$ cat config.mk
export PLATFORM = ihp-sg13g2
export DESIGN_NAME = snn_lif_layer_tm
export DESIGN_NICKNAME = d
export VERILOG_FILES = /design/src/rtl/snn_pkg.sv /design/src/rtl/snn_lif_layer_tm_lif_update.sv /design/src/rtl/snn_lif_layer_tm.sv
export SDC_FILE = /design/constraint.sdc
export NUM_CORES = 1
export LEC_CHECK = 0
export ABC_AREA = 1
export BUFFER_PORTS_ARGS = -buffer_cell sg13g2_buf_2
export CORE_UTILIZATION = 55
export DETAILED_ROUTE_END_ITERATION = 6
export PLACE_DENSITY = 0.75
export SLEW_MARGIN = 30
export SYNTH_ARGS = -nofsm -noshare
export SYNTH_HDL_FRONTEND = slang
export SYNTH_SLANG_ARGS = --single-unit
$ cat constraint.sdc
create_clock -name clk -period 4.4 [get_ports clk]
set_clock_uncertainty 0.05 [all_clocks]
set_input_delay 0.88 -clock clk [delete_from_list [all_inputs] [get_ports clk]]
set_output_delay 0.88 -clock clk [all_outputs]
set_load 0.1 [all_outputs]
$ cat src/rtl/snn_pkg.sv
// -----------------------------------------------------------------------------
// snn_pkg
// Shared definitions for the time-multiplexed LIF layer:
//   - state_t          : layer FSM encoding
//   - RESET_TO_ZERO /
//     RESET_SUBTRACT   : membrane behaviour after a spike
//   - acc_width()      : width of the per-neuron input accumulator
//   - idx_width()      : counter/address width for a given element count
//   - refr_width()     : refractory counter width
//   - sat_w()          : signed saturation of a wide value to a given width
// -----------------------------------------------------------------------------
package snn_pkg;

   typedef enum logic [1:0] {
      ST_IDLE   = 2'd0,
      ST_ACCUM  = 2'd1,
      ST_UPDATE = 2'd2,
      ST_OUTPUT = 2'd3
   } state_t;

   localparam int RESET_TO_ZERO  = 0;
   localparam int RESET_SUBTRACT = 1;

   // Width used internally by sat_w; wide enough for any realistic WIDTH.
   localparam int SAT_BITS = 64;

   // Sum of N_IN weights needs clog2(N_IN) extra bits; two more cover the
   // leak subtraction and the membrane add without overflow.
   function automatic int acc_width(input int width, input int n_in);
      return width + $clog2(n_in) + 2;
   endfunction

   function automatic int idx_width(input int count);
      return (count > 1) ? $clog2(count) : 1;
   endfunction

   function automatic int refr_width(input int refract);
      return (refract > 0) ? $clog2(refract + 1) : 1;
   endfunction

   // Clamp a signed value to [-2^(width-1), 2^(width-1)-1].
   function automatic logic signed [SAT_BITS-1:0] sat_w(
      input logic signed [SAT_BITS-1:0] value,
      input int                         width
   );
      logic signed [SAT_BITS-1:0] max_v;
      logic signed [SAT_BITS-1:0] min_v;
      max_v = (64'sd1 <<< (width - 1)) - 64'sd1;
      min_v = -(64'sd1 <<< (width - 1));
      if (value > max_v)
         return max_v;
      else if (value < min_v)
         return min_v;
      return value;
   endfunction

endpackage

$ cat src/rtl/snn_lif_layer_tm_lif_update.sv
// -----------------------------------------------------------------------------
// lif_update
// Purely combinational membrane update for one neuron per timestep.
//   v         : current membrane potential (signed, WIDTH)
//   acc       : weighted input sum for this timestep (signed, ACC_W)
//   threshold : firing threshold (signed, WIDTH)
//   refr      : remaining refractory timesteps
//   v_next    : membrane potential to store back
//   spike     : neuron fires this timestep
//   refr_next : refractory count to store back
// -----------------------------------------------------------------------------
module lif_update
   import snn_pkg::*;
#(
   parameter  int WIDTH      = 16,
   parameter  int N_IN       = 2,
   parameter  int LEAK_SHIFT = 3,
   parameter  int REFRACT    = 2,
   parameter  int RESET_MODE = RESET_TO_ZERO,
   localparam int ACC_W      = acc_width(WIDTH, N_IN),
   localparam int REFR_W     = refr_width(REFRACT)
) (
   input  logic signed [WIDTH-1:0]  v,
   input  logic signed [ACC_W-1:0]  acc,
   input  logic signed [WIDTH-1:0]  threshold,
   input  logic        [REFR_W-1:0] refr,
   output logic signed [WIDTH-1:0]  v_next,
   output logic                     spike,
   output logic        [REFR_W-1:0] refr_next
);

   logic signed [ACC_W-1:0] v_ext;
   logic signed [ACC_W-1:0] leak;
   logic signed [ACC_W-1:0] v_sum;
   logic signed [WIDTH-1:0] v_sat;
   logic signed [WIDTH-1:0] v_sub;

   always_comb begin
      // NOTE: every output gets a default first so no path leaves a latch.
      v_next    = '0;
      spike     = 1'b0;
      refr_next = refr;

      v_ext = {{(ACC_W-WIDTH){v[WIDTH-1]}}, v};
      // A shift of zero would cancel the whole membrane; zero means no leak.
      if (LEAK_SHIFT == 0)
         leak = '0;
      else
         leak = v_ext >>> LEAK_SHIFT;
      v_sum = v_ext - leak + acc;
      v_sat = WIDTH'(sat_w({{(SAT_BITS-ACC_W){v_sum[ACC_W-1]}}, v_sum}, WIDTH));
      v_sub = WIDTH'(sat_w({{(SAT_BITS-WIDTH){v_sat[WIDTH-1]}}, v_sat}
                         - {{(SAT_BITS-WIDTH){threshold[WIDTH-1]}}, threshold}, WIDTH));

      if (refr != '0) begin
         // Refractory: silent and clamped to rest, inputs are discarded.
         refr_next = refr - REFR_W'(1);
      end else if (v_sat >= threshold) begin
         spike     = 1'b1;
         refr_next = REFR_W'(REFRACT);
         v_next    = (RESET_MODE == RESET_SUBTRACT) ? v_sub : '0;
      end else begin
         v_next = v_sat;
      end
   end

endmodule

$ cat src/rtl/snn_lif_layer_tm.sv
// -----------------------------------------------------------------------------
// snn_lif_layer_tm
// Time-multiplexed leaky integrate-and-fire layer. One input spike vector is
// accepted per timestep, each neuron accumulates its weighted inputs one input
// per cycle, then its membrane is updated; the output spike vector is held
// until downstream accepts it.
//   clk, reset          : clock, asynchronous active-low reset
//   in_valid/in_ready   : input timestep handshake
//   in_spikes           : binary input vector (N_IN)
//   threshold           : signed threshold, sampled on input accept
//   wr_en/wr_addr/wr_data : weight write port (index n*N_IN+i), IDLE only
//   out_valid/out_ready : output timestep handshake
//   out_spikes          : output spike vector (N_OUT)
//   busy                : a timestep is in progress
// -----------------------------------------------------------------------------
module snn_lif_layer_tm
   import snn_pkg::*;
#(
   parameter  int WIDTH      = 16,
   parameter  int N_IN       = 2,
   parameter  int N_OUT      = 3,
   parameter  int LEAK_SHIFT = 3,
   parameter  int REFRACT    = 2,
   parameter  int RESET_MODE = RESET_TO_ZERO,
   localparam int N_W        = N_IN * N_OUT,
   localparam int ADDR_W     = idx_width(N_W)
) (
   input  logic                    clk,
   input  logic                    reset,
   input  logic                    in_valid,
   output logic                    in_ready,
   input  logic [N_IN-1:0]         in_spikes,
   input  logic signed [WIDTH-1:0] threshold,
   input  logic                    wr_en,
   input  logic [ADDR_W-1:0]       wr_addr,
   input  logic signed [WIDTH-1:0] wr_data,
   output logic                    out_valid,
   input  logic                    out_ready,
   output logic [N_OUT-1:0]        out_spikes,
   output logic                    busy
);

   localparam int ACC_W  = acc_width(WIDTH, N_IN);
   localparam int REFR_W = refr_width(REFRACT);
   localparam int IW     = idx_width(N_IN);
   localparam int NW     = idx_width(N_OUT);

   state_t                  state;
   logic signed [WIDTH-1:0] weight   [N_W];
   logic signed [WIDTH-1:0] v_mem    [N_OUT];
   logic [REFR_W-1:0]       refr_mem [N_OUT];

   logic [N_IN-1:0]         spikes_lat;
   logic signed [WIDTH-1:0] thr_lat;
   logic signed [ACC_W-1:0] acc;
   logic [IW-1:0]           i_idx;
   logic [NW-1:0]           n_idx;
   logic [N_OUT-1:0]        spike_vec;      // spikes of neurons already updated
   logic [N_OUT-1:0]        spike_vec_next;

   logic [ADDR_W-1:0]       w_idx;
   logic signed [WIDTH-1:0] w_cur;
   logic signed [WIDTH-1:0] v_next;
   logic                    spike;
   logic [REFR_W-1:0]       refr_next;

   assign w_idx = ADDR_W'(int'(n_idx) * N_IN + int'(i_idx));
   assign w_cur = weight[w_idx];

   always_comb begin
      spike_vec_next        = spike_vec;
      spike_vec_next[n_idx] = spike;
   end

   lif_update #(
      .WIDTH      (WIDTH),
      .N_IN       (N_IN),
      .LEAK_SHIFT (LEAK_SHIFT),
      .REFRACT    (REFRACT),
      .RESET_MODE (RESET_MODE)
   ) u_lif_update (
      .v         (v_mem[n_idx]),
      .acc       (acc),
      .threshold (thr_lat),
      .refr      (refr_mem[n_idx]),
      .v_next    (v_next),
      .spike     (spike),
      .refr_next (refr_next)
   );

   always_ff @(posedge clk or negedge reset) begin
      if (!reset) begin
         state      <= ST_IDLE;
         // NOTE: the weight, membrane and refractory arrays are cleared by
         // reset, so they are flop arrays rather than inferred RAM.
         for (int k = 0; k < N_W; k++)   weight[k]   <= '0;
         for (int k = 0; k < N_OUT; k++) v_mem[k]    <= '0;
         for (int k = 0; k < N_OUT; k++) refr_mem[k] <= '0;
         spikes_lat <= '0;
         thr_lat    <= '0;
         acc        <= '0;
         i_idx      <= '0;
         n_idx      <= '0;
         spike_vec  <= '0;
         in_ready   <= 1'b1;
         busy       <= 1'b0;
         out_valid  <= 1'b0;
         out_spikes <= '0;
      end else begin
         // NOTE: non-blocking assignments throughout, so every branch below
         // reads the values registered before this edge.
         // A write in the accept cycle lands before the first ACCUM read.
         if (state == ST_IDLE && wr_en && int'(wr_addr) < N_W)
            weight[wr_addr] <= wr_data;

         case (state)
            ST_IDLE: begin
               if (in_valid) begin
                  spikes_lat <= in_spikes;
                  thr_lat    <= threshold;
                  n_idx      <= '0;
                  i_idx      <= '0;
                  acc        <= '0;
                  spike_vec  <= '0;
                  in_ready   <= 1'b0;
                  busy       <= 1'b1;
                  state      <= ST_ACCUM;
               end
            end

            ST_ACCUM: begin
               if (spikes_lat[i_idx])
                  acc <= acc + {{(ACC_W-WIDTH){w_cur[WIDTH-1]}}, w_cur};
               if (i_idx == IW'(N_IN - 1))
                  state <= ST_UPDATE;
               else
                  i_idx <= i_idx + IW'(1);
            end

            ST_UPDATE: begin
               v_mem[n_idx]    <= v_next;
               refr_mem[n_idx] <= refr_next;
               spike_vec       <= spike_vec_next;
               acc             <= '0;
               i_idx           <= '0;
               if (n_idx == NW'(N_OUT - 1)) begin
                  out_spikes <= spike_vec_next;
                  out_valid  <= 1'b1;
                  state      <= ST_OUTPUT;
               end else begin
                  n_idx <= n_idx + NW'(1);
                  state <= ST_ACCUM;
               end
            end

            ST_OUTPUT: begin
               if (out_ready) begin
                  out_valid <= 1'b0;
                  in_ready  <= 1'b1;
                  busy      <= 1'b0;
                  state     <= ST_IDLE;
               end
            end

            default: state <= ST_IDLE;
         endcase
      end
   end

endmodule

# Word level (Yosys, flattened, before mapping)
# Index checks and enable logic that the tools add are counted.
# op_classes
addsub	7
multipliers	0
n_div	0
order_cmp	12
n_eq_ne	10
n_shift	0
muxes	57
bitwise	3
n_reduce_logical	20
# ops
operator	n
$mux 16	11
$bwmux 96	1
$pmux 19 s3	1
$bmux 16 s3	1
$bwmux 48	1
$demux 16 s3	1
$mux 19	2
$bmux 16 s2	1
$demux 16 s2	1
$mux 2	11
$add 17x19->19	1
$add 19x19->19	1
$gt 19x16->1 const B	1
$lt 19x16->1 const B	1
$sub 16x13->17	1
$ge 16x16->1	1
$reduce_and 3->1	5
$mux 1	13
$ne 2x2->1 const B	6
$ge 4x4->1 const B	2
$not 3->4	2
$pmux 2 s4	1
$reduce_and 2->1	4
$reduce_bool 2->1	4
27 further kinds	35
# word_totals
reg_bits	201
latch_bits	0
ram_bits	0
rom_bits	0
inputBits	42
out_inout_bits	6
word_cells	132
mem_count	0

# Logic depth before layout (Yosys ltp)
# Gate-level depths: netlist of the first run.
# logic_depth
depth_word	15
depth_mapped	54
mapped_depth_nobuf	53

# Hierarchy
# Synthesis of the first run repeated with hierarchy kept, for this count alone.
# unflattened
hier_cells	1403
area_unflattened_um2	20315.1
# by_module_without_submodules
mod	n_inst	cells_each	area_each_um2	seq_area_each_um2
snn_lif_layer_tm	1	1091	17261.6	9797.8
lif_update	1	312	3053.6	0.0

# Worst setup path after synthesis of the first run
# OpenSTA, ideal clock, no wires.
# synth_timing
kind	reg-to-reg
startpoint	reg n_idx[1]
endpoint	reg v_mem[5] in the netlist's numbering
setup_time_ps	126
t_arrival_ps	3261
required_ps	4224
setup_slack_ps	963
path_stages_with_launch	53
n_path_buf	4
period_less_slack_ps	3437
path_cell_list	dfrbpq_1 buf_8 nor2_2 buf_8 nand2_2 nand3_1 buf_4 xnor2_1 xnor2_1 xnor2_1 o21ai_1 nand2_1 nand2_2 nand2_2 nand2_2 nand2_2 nand2_2 nand2_2 [17 not listed] nor2b_2 nor2_2 nand2_1 nand2_2 nand2_2 nand2_2 nand2_2 nand2_2 nand2_2 nand2_1 nand2_2 nand2_2 nand2_2 nand2_2 nand2_2 buf_8 nand3_1 a21oi_1
# synth_between
elab_chain_cells	14
elab_cells_between_ends	25
classes_between	add/sub: 2; order compare: 5; mux: 15; bitwise: 1; reduce/logical: 2
# synth_rtl
element	line	rtl
from (decl)	snn_lif_layer_tm.sv:57	logic [NW-1:0] n_idx;
from (signal assigned)	snn_lif_layer_tm.sv:151	n_idx <= n_idx + NW'(1);
$not 2->3 (not written as such) *	snn_lif_layer_tm.sv:82, snn_lif_layer_tm.sv:85, snn_lif_layer_tm.sv:141	
$bmux 16 s2	snn_lif_layer_tm.sv:82	.v (v_mem[n_idx]),
$mux 16 (not written as such) (2 in series)	snn_lif_layer_tm.sv:82	
$sub 16x13->17	snn_lif_layer_tm_lif_update.sv:50	v_sum = v_ext - leak + acc;
$add 17x19->19	snn_lif_layer_tm_lif_update.sv:50	
$lt 19x16->1	snn_pkg.sv:52	else if (value < min_v)
$mux 1	snn_pkg.sv:52	
$mux 1	snn_pkg.sv:50	if (value > max_v)
$mux 16	snn_pkg.sv:54	return value;
$ge 16x16->1	snn_lif_layer_tm_lif_update.sv:58	end else if (v_sat >= threshold) begin
$mux 16	snn_lif_layer_tm_lif_update.sv:58	
$mux 16	snn_lif_layer_tm_lif_update.sv:55	if (refr != '0) begin
$bwmux 48 *	snn_lif_layer_tm.sv:141	v_mem[n_idx] <= v_next;
to (signal, indexed assignment)	snn_lif_layer_tm.sv:141	
to (decl)	snn_lif_layer_tm.sv:50	logic signed [WIDTH-1:0] v_mem [N_OUT];
# Every way passes the cells marked *; elsewhere a longest branch is shown, timed or not. The select of a mux whose other input is x is not followed.
# A chain may end at the register's enable or synchronous reset.

# Worst setup path in the final report of the first run
# layout_timing
startpoint	reg n_idx[0]
endpoint	reg v_mem[3] in the netlist's numbering
# Same word-level chain as after synthesis.

==> run metrics, run 1 <==
vias in the first global route 9802; simple-gate share of the synthesized area 0.259; mux share of post-synthesis cell area 0.00809; kind of critical path flip-flop to flip-flop; largest net degree at the start of global routing 17; Final #Nets 1615; capture point of the worst reg-to-reg path v_mem[3]$_DFFE_PN0P_; CP Depth 44; # setup viols final 0; Hold Path Class flip-flop to flip-flop; n_diodes 0; largest family of logic cells by synthesized area simple AND/OR/NAND/NOR gates; # fillers 1913; hold buffers post-CTS 0; final slew viol count 0; Die H 227 µm; final core occ 0.627; Arrival @ worst endpoint 4270 ps; clk sink count 200; final antenna-violating net count 0; Avg Synthesized Cell Area 14.4 µm²; Cells after DPL 1501; Routed WL per cell 24.1 µm; CP most frequent cell nand2_2; startpoint types flip-flop; io pins 48; Seq/Total Area, Yosys 0.485; grt ovf 0; gr usage total 0.0981; register bit total from synthesis 200; core area 36100 µm²; Worst Path Max Fanout 8; WL final 38.0 mm; final worst path period share 0.927; Post-Syn Instances 1403; post-synthesis compound-gate area fraction 0.148; WP buf/inv 14; share of layout cells above drive strength 1 0.119; Residual DRC 0; # H-tree levels 5; unrepaired setup endpoints after global routing yes; antenna violations before repair 0; Clock Pin Slew Worst Setup and Hold Paths 30 ps; Initial Utilization 0.559; row count 50; Final Non-Filler Cells 1579; post-DR vias/cell 6.11; CTS tree built; Ys Warns 1; hold depth 2; CP max stage cell buf_1; max-cap violation count 0; Setup crit start n_idx[0]$_DFFE_PN0P_; DRT Pass-1 Iters 4; FF-to-FF path depth 44; failing checks max-fanout violations; xor/xnor share of the synthesized area 0.0309; fin crit period 4080 ps; CP Data Required Time 4590 ps; fmax 0.245 GHz; hpwl dp 28.5 mm; CTS Buf Count 49; max-fanout violation count 1; CP Capture Type flip-flop; worst skew pair latency 370 ps; Worst R2R Start n_idx[0]$_DFFE_PN0P_; CTS root buffer buf_8; vias 9640; IO Port Bufs 47; Cell variety after synth 35; n_taps 0; CP delay by family, top simple AND/OR/NAND/NOR gates; FF-to-FF setup slack 320 ps; first-pass GRT wire length 61.1 mm; Worst setup endpoint v_mem[3]$_DFFE_PN0P_; DIE AREA 51300 µm²; ys flop type dfrbpq_1; Area growth syn-to-layout 12.2%; Mapped Area 20200 µm²; outcome finished, violations left; Syn Nets 1445; Placer Congestion 0.481; Die W 227 µm; relative slew slack 0.791; Worst Tran Pin Value 523 ps; DR iter-0 viols 524; Final Hold Fails 0; clock buffer depth 3; biggest cell delay along the critical path 210 ps
stage by stage:
stage	setup WS (ps)	setup TNS [ps]	instance area, µm²	hold slack (ps)
3_3_place_gp	199	0	20800	226
3_5_place_dp	62.0	0	20800	229
4_1_cts	40.7	0	22400	238
2_1_floorplan	963	0	20200	216
6_report	321	0	22600	237
5_1_grt	-38.7	-60.4	22600	249
layout make-up:
type                            count  area, µm²  area share
Clock buffer                       49       1500      0.0664
Clock inverter                      8       43.5     0.00192
Inverter                          132        740      0.0327
Multi-Input combinational cell   1004       9030       0.399
Sequential cell                   200       9800       0.433
Timing Repair Buffer              186       1530      0.0676
Yosys cell counts (28+ instances only):
cell | count | share of area
buf_1 | 45 | 0.016
nor2_1 | 130 | 0.047
a21oi_1 | 99 | 0.044
nand2b_1 | 63 | 0.028
inv_1 | 126 | 0.034
nand2_1 | 267 | 0.096
xnor2_1 | 33 | 0.024
nor2b_1 | 28 | 0.013
nand2_2 | 42 | 0.023
dfrbpq_1 | 200 | 0.49
nand3_1 | 69 | 0.031
o21ai_1 | 170 | 0.076
layer usage:
| layer | global-route usage | wire [µm] |
|---|---|---|
| Metal5 | 0 | 0 |
| Metal2 | 0.241 | 20000 |
| Metal3 | 0.160 | 17100 |
| Metal4 | 0 | 908 |
timing repair:
action / in CTS / in global routing
setup buffers: 0 / 21
resized for setup: 0 / 20
endpoints found under the setup margin: 0 / 59
worst min-delay path by stage:
| stage | from | endpoint |
|---|---|---|
| floorplan | weight[10]$_DFFE_PN0P_ | weight[10]$_DFFE_PN0P_ |
| global placement | weight[10]$_DFFE_PN0P_ | weight[10]$_DFFE_PN0P_ |
| detailed placement | weight[3]$_DFFE_PN0P_ | weight[3]$_DFFE_PN0P_ |
| CTS | weight[22]$_DFFE_PN0P_ | weight[22]$_DFFE_PN0P_ |
| global route | weight[11]$_DFFE_PN0P_ | weight[11]$_DFFE_PN0P_ |
| finish | weight[3]$_DFFE_PN0P_ | weight[3]$_DFFE_PN0P_ |
sequential cells by signal, indices dropped and copies added, names as in the netlist:
register,flops
spike_vec,2
acc,19
out_valid,1
refr_mem,6
weight,96
state,2
spikes_lat,2
thr_lat,16
n_idx,2
in_ready,1
out_spikes,3
v_mem,48
i_idx,1
busy,1
worst min-delay path, delay by kind of cell (launching register included):
family          cells  cell delay, ps
flops               1             170
simple gates        1              40
compound gates      1              40
kinds of logic after synthesis:
group / after synthesis
AND/OR/NAND/NOR: 637
multiplexers: 9
XOR/XNOR: 43
buffers and inverters: 199
AO/OA/AOI/OAI: 315
flip-flops: 200
cells in the final DEF, fill, tap and decap left out, types with 10 or more instances in the layout:
cell type	n
nor2b_1	28
nand2_2	43
a21oi_1	97
buf_2	56
nor2_1	130
a21o_1	12
dfrbpq_1	198
nand3_1	69
buf_4	11
buf_16	16
a22oi_1	25
nand2_1	266
buf_1	119
xnor2_1	33
buf_8	33
inv_1	134
xor2_1	10
nand2b_1	63
o21ai_1	170
Power of run 1 is left out: the tool's default activity adds up to more than one toggle a clock period on the data nets, which glitch-free logic cannot reach.
==> inputs of run 2 (changes only) <==
- CORE_ASPECT_RATIO: unset -> 1.1
==> run 2 against run 1 <==
  * The flow still finishes with violations (max-fanout violations)
  * Cell area decreased by 0.36%
  * Fmax increased by 1.9%
  * Wire length decreased by 2.9%
  * Hold slack about the same
==> run metrics, run 2 (synthesis gave the netlist of run 1 again) <==
row count 52; CTS root buffer buf_8; core area 35900 µm²; Clock Pin Slew Worst Setup and Hold Paths 30 ps; gr usage total 0.0966; post-route cell area 22600 µm²; hpwl dp 28.2 mm; startpoint types flip-flop; CP Data Required Time 4610 ps; clock buffer depth 3; most common cell after layout, fill and taps aside nand2_1; Hold Path Class flip-flop to flip-flop; relative slew slack 0.777; io pins 48; dpl cell area 20800 µm²; n_diodes 0; CP Capture Type flip-flop; outcome finished, violations left; n_taps 0; Final #Nets 1606; Worst Path Max Fanout 8; # H-tree levels 5; number of flip-flops in the largest register 96; antenna violations before repair 0; Residual DRC 0; kind of critical path flip-flop to flip-flop; first-pass GRT wire length 59.4 mm; DIE AREA 51400 µm²; Routed WL per cell 23.5 µm; CTS tree built; share of layout cells above drive strength 1 0.119; largest net degree at the start of global routing 17; Area growth syn-to-layout 11.8%; hold buffers post-CTS 0; top flop regs weight: 96 flops, v_mem: 48 flops, acc: 19 flops; fin crit period 4000 ps; worst skew pair latency 380 ps; clk sink count 200; Placer Congestion 0.476; # setup viols final 0; vias in the first global route 9595; worst setup margin 397 ps; hold_ws 237 ps; post-DR vias/cell 6.24; fmax 0.250 GHz; max-fanout violation count 1; final slew viol count 0; final antenna-violating net count 0; Cells after DPL 1499; final worst path period share 0.910; grt ovf 0; IO Port Bufs 47; most frequent cells in the layout 265 x nand2_1, 198 x dfrbpq_1, 170 x o21ai_1; Setup Slack @ Placement 122 ps; Most flops, register weight; CTS Buf Count 49; Worst Tran Pin Value 560 ps; failing checks max-fanout violations; WL final 36.9 mm; max-cap violation count 0; CP most frequent cell nand2_2; Arrival @ worst endpoint 4210 ps; CP max stage cell dfrbpq_2; Die H 236 µm; Final Non-Filler Cells 1570; DR iter-0 viols 579; vias 9801; Die W 218 µm; Initial Utilization 0.563; Final Hold Fails 0; biggest cell delay along the critical path 220 ps; DRT Pass-1 Iters 5
[run 2: changes by cell type in the layout (fill, tap and decap cells not counted)]
cell     change
nor4_2       -1
buf_4        -4
nand2_1      -1
nand2_2      +1
buf_8        +1
buf_2        +2
buf_1        -8
nor4_1       +1
[run 2: worst paths after layout]
path / end / startpoint / slack, ps / depth (start not counted)
setup / recovery: refr_mem[3]$_DFFE_PN0P_ / n_idx[1]$_DFFE_PN0P_ / 400 / 44
hold / removal: weight[90]$_DFFE_PN0P_ / weight[90]$_DFFE_PN0P_ / 240 / 2
setup reg to reg: refr_mem[3]$_DFFE_PN0P_ / n_idx[1]$_DFFE_PN0P_ / 400 / 44
hold reg to reg: weight[90]$_DFFE_PN0P_ / weight[90]$_DFFE_PN0P_ / 240 / 2
max in group asynchronous: v_mem[25]$_DFFE_PN0P_ / reset / 2590 / 5
min in group asynchronous: weight[32]$_DFFE_PN0P_ / reset / 860 / 2
[run 2: per-layer routing]
| metal | up-vias | track usage | routed length [µm] |
|---|---|---|---|
| Metal5 | - | 0 | 11 |
| Metal4 | 4 | 0.00452 | 1870 |
| Metal3 | 264 | 0.148 | 15900 |
| Metal2 | 4498 | 0.246 | 19100 |
| Metal1 | 5035 | - | - |
[run 2: area by class of cell]
cell class	count	area [µm²]
Inverter	132	740
Timing Repair Buffer	177	1460
Clock buffer	49	1500
Multi-Input combinational cell	1004	9020
Fill cell	1839	13300
Clock inverter	8	43.5
Sequential cell	200	9800
[run 2: repair_timing]
item / 4_1_cts / 5_1_grt
endpoints found under the setup margin: 0 / 58
gates resized for setup: 0 / 27
setup buffers: 0 / 16
[run 2: critical path, delay by kind of cell (launching register included)]
family                    cells  cell delay [ps]
DFF                           1              220
buffers and inverters         5              450
xor gates and xnor gates      1              130
and+or+nand+nor              34             2570
AOI/OAI and AO/OA             4              480
[run 2: stage by stage]
step | util | setup TNS [ps]
3_5_place_dp | 0.580 | 0
5_1_grt | 0.629 | -217
2_1_floorplan | - | 0
6_report | 0.629 | 0
4_1_cts | 0.624 | 0
3_3_place_gp | 0.580 | 0
Power of run 2 is left out for the same reason.
